File: src/rtl/mem_port_arbiter_pkg.sv
// rtl/mem_port_arbiter_pkg.sv - shared types and widths for the CPU memory port arbiter
package cpu_mem_pkg;

  localparam int RAM_LAT_MAX = 4;
  localparam int WORD_W      = 32;
  localparam int BE_W        = WORD_W / 8;

  typedef enum logic [1:0] {
    OWN_NONE = 2'd0,
    OWN_I    = 2'd1,
    OWN_D    = 2'd2
  } owner_t;

  typedef struct packed {
    logic   valid;
    owner_t owner;
  } lat_tag_t;

endpackage

File: src/rtl/mem_port_arbiter_if.sv
// rtl/mem_port_arbiter_if.sv - fetch, data and RAM signal bundle for mem_port_arbiter
interface mem_port_arbiter_if #(
  parameter int ADDR_W = 10
);
  import cpu_mem_pkg::*;

  logic              i_req;
  logic [31:0]       i_addr;
  logic              i_ack;
  logic              i_rvalid;
  logic [WORD_W-1:0] i_rdata;

  logic              d_req;
  logic              d_we;
  logic [BE_W-1:0]   d_be;
  logic [31:0]       d_addr;
  logic [WORD_W-1:0] d_wdata;
  logic              d_ack;
  logic              d_rvalid;
  logic [WORD_W-1:0] d_rdata;

  logic              ram_en;
  logic              ram_we;
  logic [BE_W-1:0]   ram_be;
  logic [ADDR_W-1:0] ram_addr;
  logic [WORD_W-1:0] ram_wdata;
  logic [WORD_W-1:0] ram_rdata;

  logic              busy;

  // slave: the arbiter; master: the core requesters and the RAM around it
  modport slave (
    input  i_req, i_addr, d_req, d_we, d_be, d_addr, d_wdata, ram_rdata,
    output i_ack, i_rvalid, i_rdata, d_ack, d_rvalid, d_rdata,
           ram_en, ram_we, ram_be, ram_addr, ram_wdata, busy
  );

  modport master (
    output i_req, i_addr, d_req, d_we, d_be, d_addr, d_wdata, ram_rdata,
    input  i_ack, i_rvalid, i_rdata, d_ack, d_rvalid, d_rdata,
           ram_en, ram_we, ram_be, ram_addr, ram_wdata, busy
  );

endinterface

File: src/rtl/mem_port_arbiter_lat_pipe.sv
// rtl/mem_port_arbiter_lat_pipe.sv - RAM_LAT-deep owner tag pipe tracking reads in flight
module mem_arb_lat_pipe
  import cpu_mem_pkg::*;
#(
  parameter int RAM_LAT = 1
) (
  input  logic     clk_cpu,
  input  logic     reset,
  input  lat_tag_t tag_in,
  output lat_tag_t tag_out,
  output logic     any_valid
);

  lat_tag_t stage_q [RAM_LAT];

  // Reset empties every stage so no pre-reset read can ever surface.
  always_ff @(posedge clk_cpu or posedge reset) begin
    if (reset) begin
      for (int k = 0; k < RAM_LAT; k++) begin
        stage_q[k] <= '{valid: 1'b0, owner: OWN_NONE};
      end
    end else begin
      stage_q[0] <= tag_in;
      for (int k = 1; k < RAM_LAT; k++) begin
        stage_q[k] <= stage_q[k-1];
      end
    end
  end

  assign tag_out = stage_q[RAM_LAT-1];

  always_comb begin
    any_valid = 1'b0;
    for (int k = 0; k < RAM_LAT; k++) begin
      any_valid = any_valid | stage_q[k].valid;
    end
  end

endmodule

File: src/rtl/mem_port_arbiter.sv
// rtl/mem_port_arbiter.sv - shares one RAM port between fetch and data; MEM_PORT_ARB_PERF_EN adds stall counters
module mem_port_arbiter
  import cpu_mem_pkg::*;
#(
  parameter int ADDR_W    = 10,
  parameter int RAM_LAT   = 1,
  parameter int MAX_D_RUN = 4
) (
  input  logic                clk_cpu,
  input  logic                reset,
  mem_port_arbiter_if.slave   bus
`ifdef MEM_PORT_ARB_PERF_EN
  ,
  output logic [31:0]         i_stall_cnt,
  output logic [31:0]         d_stall_cnt
`endif
);

  localparam logic [3:0] RUN_MAX = 4'(MAX_D_RUN);

  logic [3:0]        run_cnt;
  logic              grant_i;
  logic              grant_d;
  owner_t            own;
  lat_tag_t          tag_in;
  lat_tag_t          tag_out;
  logic              pipe_busy;
  logic              i_ret;
  logic              d_ret;
  logic [WORD_W-1:0] i_rdata_q;
  logic [WORD_W-1:0] d_rdata_q;
  logic              unused_addr_bits;

  // Data wins unless it has already taken MAX_D_RUN grants in a row past a waiting fetch.
  always_comb begin
    grant_i = 1'b0;
    grant_d = 1'b0;
    own     = OWN_NONE;
    if (!reset) begin
      if (bus.d_req && !(bus.i_req && run_cnt == RUN_MAX)) begin
        grant_d = 1'b1;
        own     = OWN_D;
      end else if (bus.i_req) begin
        grant_i = 1'b1;
        own     = OWN_I;
      end
    end
  end

  assign bus.i_ack = grant_i;
  assign bus.d_ack = grant_d;

  always_comb begin
    bus.ram_en    = grant_i | grant_d;
    bus.ram_we    = 1'b0;
    bus.ram_be    = '0;
    bus.ram_addr  = '0;
    bus.ram_wdata = '0;
    if (grant_d) begin
      bus.ram_we    = bus.d_we;
      bus.ram_be    = bus.d_we ? bus.d_be : {BE_W{1'b1}};
      bus.ram_addr  = bus.d_addr[ADDR_W+1:2];
      bus.ram_wdata = bus.d_wdata;
    end else if (grant_i) begin
      bus.ram_be    = {BE_W{1'b1}};
      bus.ram_addr  = bus.i_addr[ADDR_W+1:2];
    end
  end

  assign unused_addr_bits = ^{bus.i_addr[31:ADDR_W+2], bus.i_addr[1:0],
                              bus.d_addr[31:ADDR_W+2], bus.d_addr[1:0]};

  always_ff @(posedge clk_cpu or posedge reset) begin
    if (reset) begin
      run_cnt <= '0;
    end else if (!bus.i_req || grant_i) begin
      run_cnt <= '0;
    end else if (grant_d && run_cnt != RUN_MAX) begin
      run_cnt <= run_cnt + 4'd1;
    end
  end

  assign tag_in = '{valid: grant_i | (grant_d & ~bus.d_we), owner: own};

  mem_arb_lat_pipe #(
    .RAM_LAT (RAM_LAT)
  ) u_lat_pipe (
    .clk_cpu   (clk_cpu),
    .reset     (reset),
    .tag_in    (tag_in),
    .tag_out   (tag_out),
    .any_valid (pipe_busy)
  );

  assign i_ret = tag_out.valid && (tag_out.owner == OWN_I);
  assign d_ret = tag_out.valid && (tag_out.owner == OWN_D);

  // Returning data is passed straight through, then held for that owner.
  always_ff @(posedge clk_cpu or posedge reset) begin
    if (reset) begin
      i_rdata_q <= '0;
      d_rdata_q <= '0;
    end else begin
      if (i_ret) i_rdata_q <= bus.ram_rdata;
      if (d_ret) d_rdata_q <= bus.ram_rdata;
    end
  end

  assign bus.i_rvalid = i_ret;
  assign bus.d_rvalid = d_ret;
  assign bus.i_rdata  = i_ret ? bus.ram_rdata : i_rdata_q;
  assign bus.d_rdata  = d_ret ? bus.ram_rdata : d_rdata_q;
  assign bus.busy     = pipe_busy;

`ifdef MEM_PORT_ARB_PERF_EN
  always_ff @(posedge clk_cpu or posedge reset) begin
    if (reset) begin
      i_stall_cnt <= '0;
      d_stall_cnt <= '0;
    end else begin
      if (bus.i_req && !grant_i) i_stall_cnt <= i_stall_cnt + 32'd1;
      if (bus.d_req && !grant_d) d_stall_cnt <= d_stall_cnt + 32'd1;
    end
  end
`endif

endmodule
File: src/flat_wrapper.sv
// flat-port wrapper written by rule: the top's interface ports become plain ports
module mem_port_arbiter_flat import cpu_mem_pkg::*;
#(
  parameter int ADDR_W    = 10,
  parameter int RAM_LAT   = 1,
  parameter int MAX_D_RUN = 4
)
  (clk_cpu, reset, bus_i_req, bus_i_addr, bus_d_req, bus_d_we, bus_d_be, bus_d_addr, bus_d_wdata, bus_ram_rdata, bus_i_ack, bus_i_rvalid, bus_i_rdata, bus_d_ack, bus_d_rvalid, bus_d_rdata, bus_ram_en, bus_ram_we, bus_ram_be, bus_ram_addr, bus_ram_wdata, bus_busy);
  mem_port_arbiter_if #(.ADDR_W(ADDR_W)) bus_i ();
  input  logic clk_cpu;
  input  logic reset;
  input wire logic [$bits(bus_i.i_req)-1:0] bus_i_req;
  input wire logic [$bits(bus_i.i_addr)-1:0] bus_i_addr;
  input wire logic [$bits(bus_i.d_req)-1:0] bus_d_req;
  input wire logic [$bits(bus_i.d_we)-1:0] bus_d_we;
  input wire logic [$bits(bus_i.d_be)-1:0] bus_d_be;
  input wire logic [$bits(bus_i.d_addr)-1:0] bus_d_addr;
  input wire logic [$bits(bus_i.d_wdata)-1:0] bus_d_wdata;
  input wire logic [$bits(bus_i.ram_rdata)-1:0] bus_ram_rdata;
  output wire logic [$bits(bus_i.i_ack)-1:0] bus_i_ack;
  output wire logic [$bits(bus_i.i_rvalid)-1:0] bus_i_rvalid;
  output wire logic [$bits(bus_i.i_rdata)-1:0] bus_i_rdata;
  output wire logic [$bits(bus_i.d_ack)-1:0] bus_d_ack;
  output wire logic [$bits(bus_i.d_rvalid)-1:0] bus_d_rvalid;
  output wire logic [$bits(bus_i.d_rdata)-1:0] bus_d_rdata;
  output wire logic [$bits(bus_i.ram_en)-1:0] bus_ram_en;
  output wire logic [$bits(bus_i.ram_we)-1:0] bus_ram_we;
  output wire logic [$bits(bus_i.ram_be)-1:0] bus_ram_be;
  output wire logic [$bits(bus_i.ram_addr)-1:0] bus_ram_addr;
  output wire logic [$bits(bus_i.ram_wdata)-1:0] bus_ram_wdata;
  output wire logic [$bits(bus_i.busy)-1:0] bus_busy;
  assign bus_i.i_req = bus_i_req;
  assign bus_i.i_addr = bus_i_addr;
  assign bus_i.d_req = bus_d_req;
  assign bus_i.d_we = bus_d_we;
  assign bus_i.d_be = bus_d_be;
  assign bus_i.d_addr = bus_d_addr;
  assign bus_i.d_wdata = bus_d_wdata;
  assign bus_i.ram_rdata = bus_ram_rdata;
  assign bus_i_ack = bus_i.i_ack;
  assign bus_i_rvalid = bus_i.i_rvalid;
  assign bus_i_rdata = bus_i.i_rdata;
  assign bus_d_ack = bus_i.d_ack;
  assign bus_d_rvalid = bus_i.d_rvalid;
  assign bus_d_rdata = bus_i.d_rdata;
  assign bus_ram_en = bus_i.ram_en;
  assign bus_ram_we = bus_i.ram_we;
  assign bus_ram_be = bus_i.ram_be;
  assign bus_ram_addr = bus_i.ram_addr;
  assign bus_ram_wdata = bus_i.ram_wdata;
  assign bus_busy = bus_i.busy;
  mem_port_arbiter #(.ADDR_W(ADDR_W), .RAM_LAT(RAM_LAT), .MAX_D_RUN(MAX_D_RUN)) u_core (.clk_cpu(clk_cpu), .reset(reset), .bus(bus_i));
endmodule
File: config.mk
export PLATFORM = asap7
export DESIGN_NAME = mem_port_arbiter_flat
export DESIGN_NICKNAME = d
export VERILOG_FILES = /design/src/rtl/mem_port_arbiter_pkg.sv /design/src/rtl/mem_port_arbiter_if.sv /design/src/rtl/mem_port_arbiter_lat_pipe.sv /design/src/rtl/mem_port_arbiter.sv /design/src/flat_wrapper.sv
export SDC_FILE = /design/constraint.sdc
export NUM_CORES = 1
export LEC_CHECK = 0
export BUFFER_PORTS_ARGS = -buffer_cell BUFx3_ASAP7_75t_R
export CAP_MARGIN = 40
export CORE_ASPECT_RATIO = 0.9
export CORE_MARGIN = 1.5
export CORE_UTILIZATION = 48
export CORNER = TC
export CTS_CLUSTER_DIAMETER = 25
export DETAILED_ROUTE_END_ITERATION = 16
export GPL_TIMING_DRIVEN = 0
export PLACE_DENSITY = 0.88
export SYNTH_ARGS = -nofsm -noshare
export SYNTH_HDL_FRONTEND = slang
export SYNTH_SLANG_ARGS = --single-unit
File: constraint.sdc
# times in ps, capacitances in fF
create_clock -name clk_cpu -period 890 [get_ports clk_cpu]
set_clock_uncertainty 10 [all_clocks]
set_input_delay 133.5 -clock clk_cpu [delete_from_list [all_inputs] [get_ports clk_cpu]]
set_output_delay 133.5 -clock clk_cpu [all_outputs]
set_load 2 [all_outputs]
Word level (Yosys, flattened, before mapping) --
Cells that the tools add are included.
Cells by class: $add $sub $neg 1, eq/ne operators 4, muxes and demuxes 19, bitwise logic cells 4, reductions and logical operators 9
Operator list (count):
- $mux W32 | 3
- $mux W10 | 2
- $mux W4 | 5
- $mux W1 | 7
- $logic_and A1 B1 Y1 | 5
- $add A4 B1 Y4 const B | 1
- $eq A4 B3 Y1 const B | 1
- $mux W2 | 2
- $ne A4 B3 Y1 const B | 1
- $eq A2 B1 Y1 const B | 1
- $eq A2 B2 Y1 const B | 1
- $logic_not A1 Y1 | 2
- $or A1 B1 Y1 | 2
- $reduce_bool A2 Y1 | 1
- $and A1 B1 Y1 | 1
- $logic_or A1 B1 Y1 | 1
- $not A1 Y1 | 1
Word-level totals: flip-flop bits (word level) 71, output and inout bits 117, logic and storage cells 42

Longest topological paths before layout --
Gate-level depths: netlist of run 1.
depth in word-level cells 9, gate-level depth with buffers 6, mapped depth without buffers 4

Hierarchy --
From an unflattened synthesis of run 1, not the netlist that was laid out.
Unflattened totals: cell total of the unflattened synthesis 342, area, all modules 50.840 um^2
By module, submodules not included:
- mem_port_arbiter | instances 1, cells each 333, area an instance 49.295 um^2, sequential area each 25.777 um^2
- mem_arb_lat_pipe | instances 1, cells each 9, area an instance 1.545 um^2, sequential area each 1.137 um^2

Worst setup path after synthesis of run 1 --
Ideal clock, no wire load.
kind input port to output port, start point in reset, end point out bus_ram_wdata[23], arrival time 344.5 ps, data required time 746.5 ps, setup slack 402.0 ps, cell stages on the path 5, path buffers 3, cell sequence BUFx3 INVx2 BUFx3 BUFx3 AND3x2
Between the ends: word-level cells in the longest chain between the ends 2
RTL lines:
- start, declared | RTL line flat_wrapper.sv:11 | input logic reset;
- $mux W1 | RTL line mem_port_arbiter.sv:39 | if (!reset) begin
- $mux W32 | RTL line mem_port_arbiter.sv:59 | if (grant_d) begin
- end, declared | RTL line flat_wrapper.sv:30 | output wire logic [$bits(bus_i.ram_wdata)-1:0] bus_ram_wdata;
No other way between the ends.

Final worst setup path of run 1 --
start point in reset, end point out bus_ram_wdata[30]
Same word-level chain as after synthesis.

==> results.toml, run 1 <==
[run_status]
outcome = "finished, final reports clean"

[power]
peakVddDrop_mv = 1.994
p_leak_nw = 61.27
powerDensity_nw_per_um2 = 3832

[sta]
drv_slew = 0
slew_headroom_pct = 60.97
whs_ps = 62.34
finalCriticalPeriod_ps = 514.1
finalSetupViolCount = 0
hold_violations = 0
timing.fmax_mhz = 1945
tns_ps = 0
fin_crit_sh_pct = 57.77
rsz0062_at_grt = "no"
worstMarginPinSlew_ps = 124.9

[yosys]
synth_warnings = 1
synth.distinct_cells = 25
ys_ff_latch = 71
synthCells = 336
syn_avg_cell_area_sq_um = 0.1511
netlist_area_sq_um = 50.78
ys_seq_area_share_pct = 53.00

[die]
core_area_sq_um = 102.1
die_w_um = 13.84
rows = 35
io_pins = 254
fp.dieArea_sq_um = 176.6
start_util_pct = 49.76
die_h_um = 12.76

[clock_tree]
numCtsBuffers = 9
h-tree-depth = 3
path_clk_slew_ps = 27
clockRootBuffer = "BUFx4"
ctsResizeCount = 0
clockBufferDepth = 2
clkSinkCount = 71
cts_hold_buffers = 0
cts_tree = "done"
insertion_delay_ps = 62
cts_setup_buffers = 0

[critical_path]
arrival_ps = 371
critPathRequiredTime_ps = 747
rr_worst_depth = 5
reg2reg_setup_slack_ps = 644
timing.rr.start = "u_core.run_cnt[0]"
crit_type = "in2out"
cp-start-kind = "input pin"
path_max_fanout = 42
reg2reg_to = "u_core.run_cnt[0]"
critPathCaptureType = "output pin"

[worst_hold_path]
min_path_type = "reg2reg"
min_from = "u_core.d_rdata_q[0]"
holdPathEnd = "u_core.d_rdata_q[0]"
hold_depth = 2

[cells_and_area]
instances_no_fill = 701
final_cell_mix = "BUFx3, DFFASRHQNx1, TIEHIx1"
n_antenna_cell = 0
utilization_pct = 74.83
final_common_cell = "BUFx3"
syn2layout_area_growth_pct = 50.39
fillCellCount = 503
drive_gt1_share_pct = 44.85
finalNetCount = 763

[drt]
drc = 0
drt_iter0_drc = 123
vias = 4382
ant_nets = 0
wl_per_cell_um = 2.121
drt_first_pass_iters = 4
vias_per_cell = 6.251
routed_wl_um = 1487

[global_routing]
grt_pass1_vias = 4340
grt_pass1_wl_um = 2283
grt-ovfl-total = 0
grtUsageTotal_pct = 10.10
grt_max_degree = 43

[placed_design]
place.gp.congestion = 0.6509
dp_cells = 685
port_buffers = 208
place_hpwl_um = 1228

[job]
max_cap_violations = 0
## state kept, by name, summed over array words and instances, names as in the netlist
register and count:
u_core.d_rdata_q 32, u_core.i_rdata_q 32, u_core.run_cnt 4, u_core.u_lat_pipe.tag_out 2, u_core.u_lat_pipe.any_valid 1
## synthesized netlist by cell type
cell / count / area share (%)
BUFx2: 10 / 1.4
AND3x1: 26 / 4.5
NOR2x1: 63 / 11
INVx3: 1 / 0.14
NAND2x1: 11 / 1.9
INVx2: 2 / 0.23
DFFASRHQNx1: 71 / 53
OR4x1: 2 / 0.40
OA31x2: 1 / 0.43
OA211x2: 3 / 0.69
NAND3x1: 1 / 0.32
AND3x2: 9 / 1.8
XNOR2x2: 1 / 0.32
BUFx6f: 9 / 2.6
AOI21x1: 10 / 2.3
XOR2x2: 1 / 0.32
BUFx3: 9 / 1.6
OR3x1: 11 / 1.9
AO21x1: 65 / 11
TIEHIx1: 1 / 0.086
AND4x1: 1 / 0.20
AND3x4: 1 / 0.40
AND2x2: 4 / 0.69
OA21x2: 7 / 1.4
INVx1: 16 / 1.4
## worst max path at each step
| stage | end | slack, ps | depth (start not counted) | start |
|---|---|---|---|---|
| 2_1_floorplan | bus_ram_wdata[23] | 402 | 5 | reset |
| 3_3_place_gp | bus_ram_wdata[23] | 360 | 6 | reset |
| 3_5_place_dp | bus_ram_wdata[27] | 381 | 7 | reset |
| 4_1_cts | bus_ram_wdata[23] | 381 | 7 | reset |
| 5_1_grt | bus_ram_wdata[27] | 360 | 7 | reset |
| 6_report | bus_ram_wdata[30] | 376 | 7 | reset |
## critical path, stage by stage
cell and delay (ps):
BUFx3 21, INVx2 12, BUFx3 27, BUFx3 62, BUFx16f 49, AND3x2 34, BUFx3 19
## cell type report
cell class / count / area [sq um] / area share [%]
timing repair buffer: 209 / 18.52 / 24.25
sequential: 71 / 26.91 / 35.24
multi-input combinational: 217 / 20.11 / 26.33
tap: 70 / 2.041 / 2.673
tie: 71 / 3.106 / 4.066
clock inverter: 6 / 0.8456 / 1.107
inverter: 19 / 0.8894 / 1.165
clock buffer: 10 / 1.123 / 1.470
buffer: 28 / 2.829 / 3.704
## report_power, final
part / switching, mW / internal [mW]
logic: 0.0535 / 0.0627
registers: 0.00926 / 0.102
clock network: 0.0377 / 0.0271
## cells by family (layout without fill, tap and decap cells)
| family | Yosys count | after routing | synth area share, % |
|---|---|---|---|
| and+or+nand+nor | 129 | 129 | 22.94 |
| AOI/OAI and AO/OA | 86 | 86 | 16.02 |
| other | 1 | 71 | 0.08613 |
| DFF | 71 | 71 | 53.00 |
| xor gates and xnor gates | 2 | 2 | 0.6316 |
| buffers and inverters | 47 | 272 | 7.321 |
## per-stage QoR
| stage | power, mW | instance area [sq um] | setup WS, ps |
|---|---|---|---|
| 3_5_place_dp | 0.2307 | 74.40 | 380.8 |
| 3_3_place_gp | 0.2284 | 74.08 | 360.2 |
| 6_report | 0.2926 | 76.37 | 375.9 |
| 2_1_floorplan | 0.1768 | 53.84 | 402.0 |
| 5_1_grt | 0.3025 | 76.37 | 360.1 |
| 4_1_cts | 0.2940 | 76.37 | 380.5 |
## routing by layer
| metal | track usage (%) | vias to the layer above | wire length, um |
|---|---|---|---|
| M2 | 18.68 | 2214 | 441 |
| M3 | 17.96 | 447 | 623 |
| M7 | 0 | - | 0 |
| M6 | 0 | 0 | 0 |
| M4 | 9.530 | 103 | 318 |
| M1 | - | 1616 | - |
| M5 | 4.291 | 2 | 104 |
(Power assumes the default switching activity.)
==> run 2, diff against run 1 <==
- CORE_UTILIZATION: 48 -> 40
- PLACE_DENSITY: 0.88 -> 0.79
- clock period: 890 -> 440 ps (I/O delays scaled with it)
==> run 2 against run 1 <==
Against the previous run:
- sequential cell count did not move
- clock power rose by 100%
- cell area rose by 0.17%
- non-clock buffer count did not move
- global-route usage fell by 1.3 points
==> results.toml, run 2 (synthesized netlist as in run 1, its figures left out) <==
[critical_path]
critPathRequiredTime_ps = 364
crit_start = "u_core.run_cnt[0]"
cp-start-kind = "register"
path_cells = "NAND3x1, OA31x2, BUFx6f, BUFx6f, AND3x2, BUFx3"
path_max_fanout = 10
arrival_ps = 307
cp_slowest_stage_delay_ps = 79
reg2reg_setup_slack_ps = 195
timing.rr.start = "u_core.run_cnt[0]"
cp_common_cell = "BUFx6f"
critPathCaptureType = "output pin"
path_delay_family = "flip-flops"
worst-path-buf-inv = 3
reg2reg_to = "u_core.run_cnt[0]"
crit_slowest_cell = "DFFASRHQNx1"
rr_worst_depth = 5
crit_type = "reg2out"

[clock_tree]
clockBufferDepth = 2
path_clk_slew_ps = 23
clkSinkCount = 71
cts_tree = "done"
h-tree-depth = 3
cts_setup_buffers = 0
clockRootBuffer = "BUFx4"
ctsResizeCount = 0
insertion_delay_ps = 62
numCtsBuffers = 9
cts_hold_buffers = 0

[power]
powerDensity_nw_per_um2 = 7728
peakVddDrop_mv = 2.335
p_leak_nw = 61.41

[sta]
tns_ps = 0
finalSetupViolCount = 0
finalCriticalPeriod_ps = 383.2
fin_crit_sh_pct = 87.09
worstMarginPinSlew_ps = 113.7
hold_violations = 0
rsz0062_at_grt = "no"
slew_headroom_pct = 64.45
timing.fmax_mhz = 2610
drv_slew = 0

[die]
rows = 39
die_h_um = 13.69
io_pins = 254
fp.dieArea_sq_um = 203.6
start_util_pct = 40.78
die_w_um = 14.88
core_area_sq_um = 124.5

[run_status]
outcome = "finished, final reports clean"

[cells_and_area]
n_antenna_cell = 0
final_cell_mix = "BUFx3, DFFASRHQNx1, TIEHIx1"
fin_area_sq_um = 76.50
drive_gt1_share_pct = 44.85
utilization_pct = 61.43
final_common_cell = "BUFx3"
finalNetCount = 763
syn2layout_area_growth_pct = 50.65
reg_top3 = "u_core.d_rdata_q x32, u_core.i_rdata_q x32, u_core.run_cnt x4"

[job]
max_cap_violations = 0

[drt]
wl_per_cell_um = 2.126
ant_nets = 0
drc = 0
vias = 4420
routed_wl_um = 1507
vias_per_cell = 6.234
drt_first_pass_iters = 4
drt_iter0_drc = 102

[worst_hold_path]
min_path_type = "in2reg"
holdPathEnd = "u_core.i_rdata_q[17]"
min_from = "bus_ram_rdata[17]"
hold_depth = 2

[placed_design]
place.gp.congestion = 0.6766
place_area_sq_um = 74.75
place_hpwl_um = 1230
port_buffers = 208

[global_routing]
grt_pass1_wl_um = 2303
grt-ovfl-total = 0
grtUsageTotal_pct = 8.822
grt_pass1_vias = 4265
grt_max_degree = 46
==> run 2: power breakdown <==
part / total (mW) / internal, mW / switching [mW]
combinational: 0.236 / 0.127 / 0.108
clock: 0.130 / 0.0657 / 0.0644
sequential: 0.226 / 0.207 / 0.0185
==> run 2: worst reg2reg max path, stage delays in order, from the launching register on <==
cell and delay (ps):
DFFASRHQNx1 79, NAND3x1 29, OA31x2 39, BUFx6f 25
AND3x1 26, OA21x2 22
==> run 2: per-layer routing <==
| layer | global-route usage (%) | up-vias | wire length [um] |
|---|---|---|---|
| M5 | 2.964 | 2 | 77 |
| M4 | 7.500 | 94 | 266 |
| M2 | 17.45 | 2318 | 513 |
| M7 | 0 | - | 0 |
| M6 | 0 | 0 | 0 |
| M3 | 15.95 | 390 | 648 |
| M1 | - | 1616 | - |
==> run 2: layout make-up <==
cell class | instances | area [sq um]
Fill cell | 649 | 48.03
Clock buffer | 14 | 1.589
Tie cell | 71 | 3.106
Sequential cell | 71 | 26.91
Clock inverter | 2 | 0.1604
Buffer | 28 | 2.829
Tap cell | 78 | 2.274
Timing Repair Buffer | 209 | 18.63
Inverter | 19 | 0.8894
Multi-Input combinational cell | 217 | 20.11
==> run 2: worst max-delay path by stage <==
stage	endpoint	slack, ps	depth (start not counted)
floorplan	bus_ram_wdata[23]	87	5
global placement	bus_ram_wdata[24]	43	6
detailed placement	bus_ram_wdata[24]	103	6
CTS	bus_ram_wdata[24]	55	6
global route	bus_ram_wdata[24]	41	6
finish	bus_ram_wdata[24]	57	6
==> run 2: metrics by stage <==
stage / power (mW) / hold WS [ps] / setup slack (ps) / instances
2_1_floorplan: 0.3577 / 58.93 / 86.99 / 406
3_3_place_gp: 0.4620 / 61.31 / 43.18 / 692
3_5_place_dp: 0.4669 / 61.05 / 103.0 / 693
4_1_cts: 0.5954 / 11.54 / 55.29 / 709
5_1_grt: 0.6119 / 8.738 / 40.53 / 709
6_report: 0.5912 / 13.24 / 56.80 / 709
==> run 3, diff against run 2 <==
- RECOVER_POWER: not set -> 100
==> run 3 against run 2 <==
Against the previous run:
- critical path depth increased by 1
- maximum frequency decreased by 5.3%
- register-to-register slack got worse by 15 ps
- setup slack got worse by 22 ps
- sequential cell count unchanged
- sequential power about the same
- cell count unchanged
- utilization decreased by 2.1 points
- critical path type unchanged
- critical endpoint is now bus_d_rdata[16]
==> results.toml, run 3 (synthesized netlist as in run 1, its figures left out) <==
[clock_tree]
path_clk_slew_ps = 23
cts_setup_buffers = 0
insertion_delay_ps = 62
clockRootBuffer = "BUFx4"
h-tree-depth = 3
cts_hold_buffers = 0
clkSinkCount = 71
numCtsBuffers = 9
cts_tree = "done"
clockBufferDepth = 2
ctsResizeCount = 0

[power]
switching_share_pct = 33.16
internal_power_mw = 0.3815
power_frac_seq_pct = 39.5
powerDensity_nw_per_um2 = 7726
p_leak_nw = 54.15
p_switching_mw = 0.1893
combPwrFrac_pct = 37.7
peakVddDrop_mv = 2.230
pwr-share-clk_pct = 22.8
power_mw = 0.5709

[cells_and_area]
final_cell_mix = "BUFx2, BUFx3, DFFASRHQNx1, TIEHIx1, AO21x1"
fillCellCount = 694
final_common_cell = "BUFx2"
syn2layout_area_growth_pct = 45.51
n_antenna_cell = 0
drive_gt1_share_pct = 44.53
reg_top3 = "u_core.d_rdata_q x32, u_core.i_rdata_q x32, u_core.run_cnt x4"
finalNetCount = 763

[critical_path]
crit_start = "u_core.u_lat_pipe.any_valid"
worst-path-buf-inv = 4
critPathCaptureType = "output pin"
path_delay_family = "buffers and inverters"
cp_slowest_stage_delay_ps = 71
rr_worst_depth = 6
cp-start-kind = "register"
timing.rr.start = "u_core.u_lat_pipe.any_valid"
arrival_ps = 329
path_cells = "INVx3, AND3x1, BUFx2, BUFx2, NOR2x1, AO21x1, BUFx3"
crit_type = "reg2out"
path_max_fanout = 10
cp_common_cell = "BUFx2"
critPathRequiredTime_ps = 364
crit_slowest_cell = "DFFASRHQNx1"
reg2reg_to = "u_core.d_rdata_q[16]"
reg2reg_setup_slack_ps = 180

[job]
max_cap_violations = 0

[global_routing]
grt_max_degree = 46
grt_pass1_vias = 4265
grt_pass1_wl_um = 2303
grtUsageTotal_pct = 8.822
grt-ovfl-total = 0

[drt]
ant_nets = 0
vias = 4457
wl_per_cell_um = 2.126
vias_per_cell = 6.286
m2Wirelength_um = 513
dr_wl_m4_um = 269
drt_first_pass_iters = 4
routed_wl_um = 1507
routed-wl-m3_um = 656
drt_iter0_drc = 128
drc = 0

[worst_hold_path]
min_path_type = "in2reg"
holdPathEnd = "u_core.i_rdata_q[17]"
min_from = "bus_ram_rdata[17]"
hold_depth = 2

[sta]
whs_ps = 12.89
rsz0062_at_grt = "no"
finalSetupViolCount = 0
worstMarginPinSlew_ps = 220.8
slew_headroom_pct = 31.01
finalCriticalPeriod_ps = 404.8
tns_ps = 0
hold_violations = 0
drv_slew = 0
timing.fmax_mhz = 2471
fin_crit_sh_pct = 91.99

[placed_design]
place_hpwl_um = 1230
port_buffers = 208
place.gp.congestion = 0.6766

[run_status]
outcome = "finished, final reports clean"

[die]
start_util_pct = 40.78
die_h_um = 13.69
core_area_sq_um = 124.5
fp.dieArea_sq_um = 203.6
io_pins = 254
rows = 39
die_w_um = 14.88
## run 3: cell count changes in the layout (fill, tap and decap cells not counted)
cell / before / now
AND3x1: 26 / 27
AND3x4: 1 / 0
BUFx2: 12 / 138
BUFx24: 1 / 0
BUFx3: 217 / 97
BUFx6f: 9 / 4
INVx1: 16 / 17
INVx2: 2 / 1
## run 3: stage by stage
stage | util, % | area, sq um | instances | setup slack, ps
after floorplan | - | 53.84 | 406 | 86.99
final | 59.34 | 73.89 | 709 | 35.25
after global routing | 59.34 | 73.89 | 709 | 20.84
after CTS | 61.43 | 76.50 | 709 | 55.29
after detailed placement | 60.03 | 74.75 | 693 | 103.0
after global placement | 59.68 | 74.31 | 692 | 43.18
## run 3: worst max-delay path by stage
stage	end	slack, ps	depth (start not counted)
3_5_place_dp	bus_ram_wdata[24]	103	6
6_report	bus_d_rdata[16]	35	7
5_1_grt	bus_d_rdata[16]	21	7
3_3_place_gp	bus_ram_wdata[24]	43	6
4_1_cts	bus_ram_wdata[24]	55	6
2_1_floorplan	bus_ram_wdata[23]	87	5
## run 3: layer usage
layer  global-route usage, %  up-vias
M7                         0        -
M6                         0        0
M5                     2.964        2
M4                     7.500       96
M3                     15.95      404
M2                     17.45     2339
M1                         -     1616
## run 3: power by group through the flow
stage / combinational [mW] / sequential (mW) / clock, mW
after detailed placement: 0.237 / 0.230 / 0
after CTS: 0.237 / 0.226 / 0.132
after floorplan: 0.129 / 0.228 / 0
after global routing: 0.226 / 0.227 / 0.138
after global placement: 0.233 / 0.229 / 0
final: 0.215 / 0.226 / 0.130
## run 3: cell type report
class | instances | area, sq um | area share, %
Inverter | 19 | 0.8748 | 1.184
Multi-Input combinational cell | 217 | 19.99 | 27.05
Buffer | 28 | 2.333 | 3.157
Clock inverter | 2 | 0.1604 | 0.2170
Sequential cell | 71 | 26.91 | 36.42
Tie cell | 71 | 3.106 | 4.203
Timing Repair Buffer | 209 | 16.65 | 22.53
Clock buffer | 14 | 1.589 | 2.151
Tap cell | 78 | 2.274 | 3.078
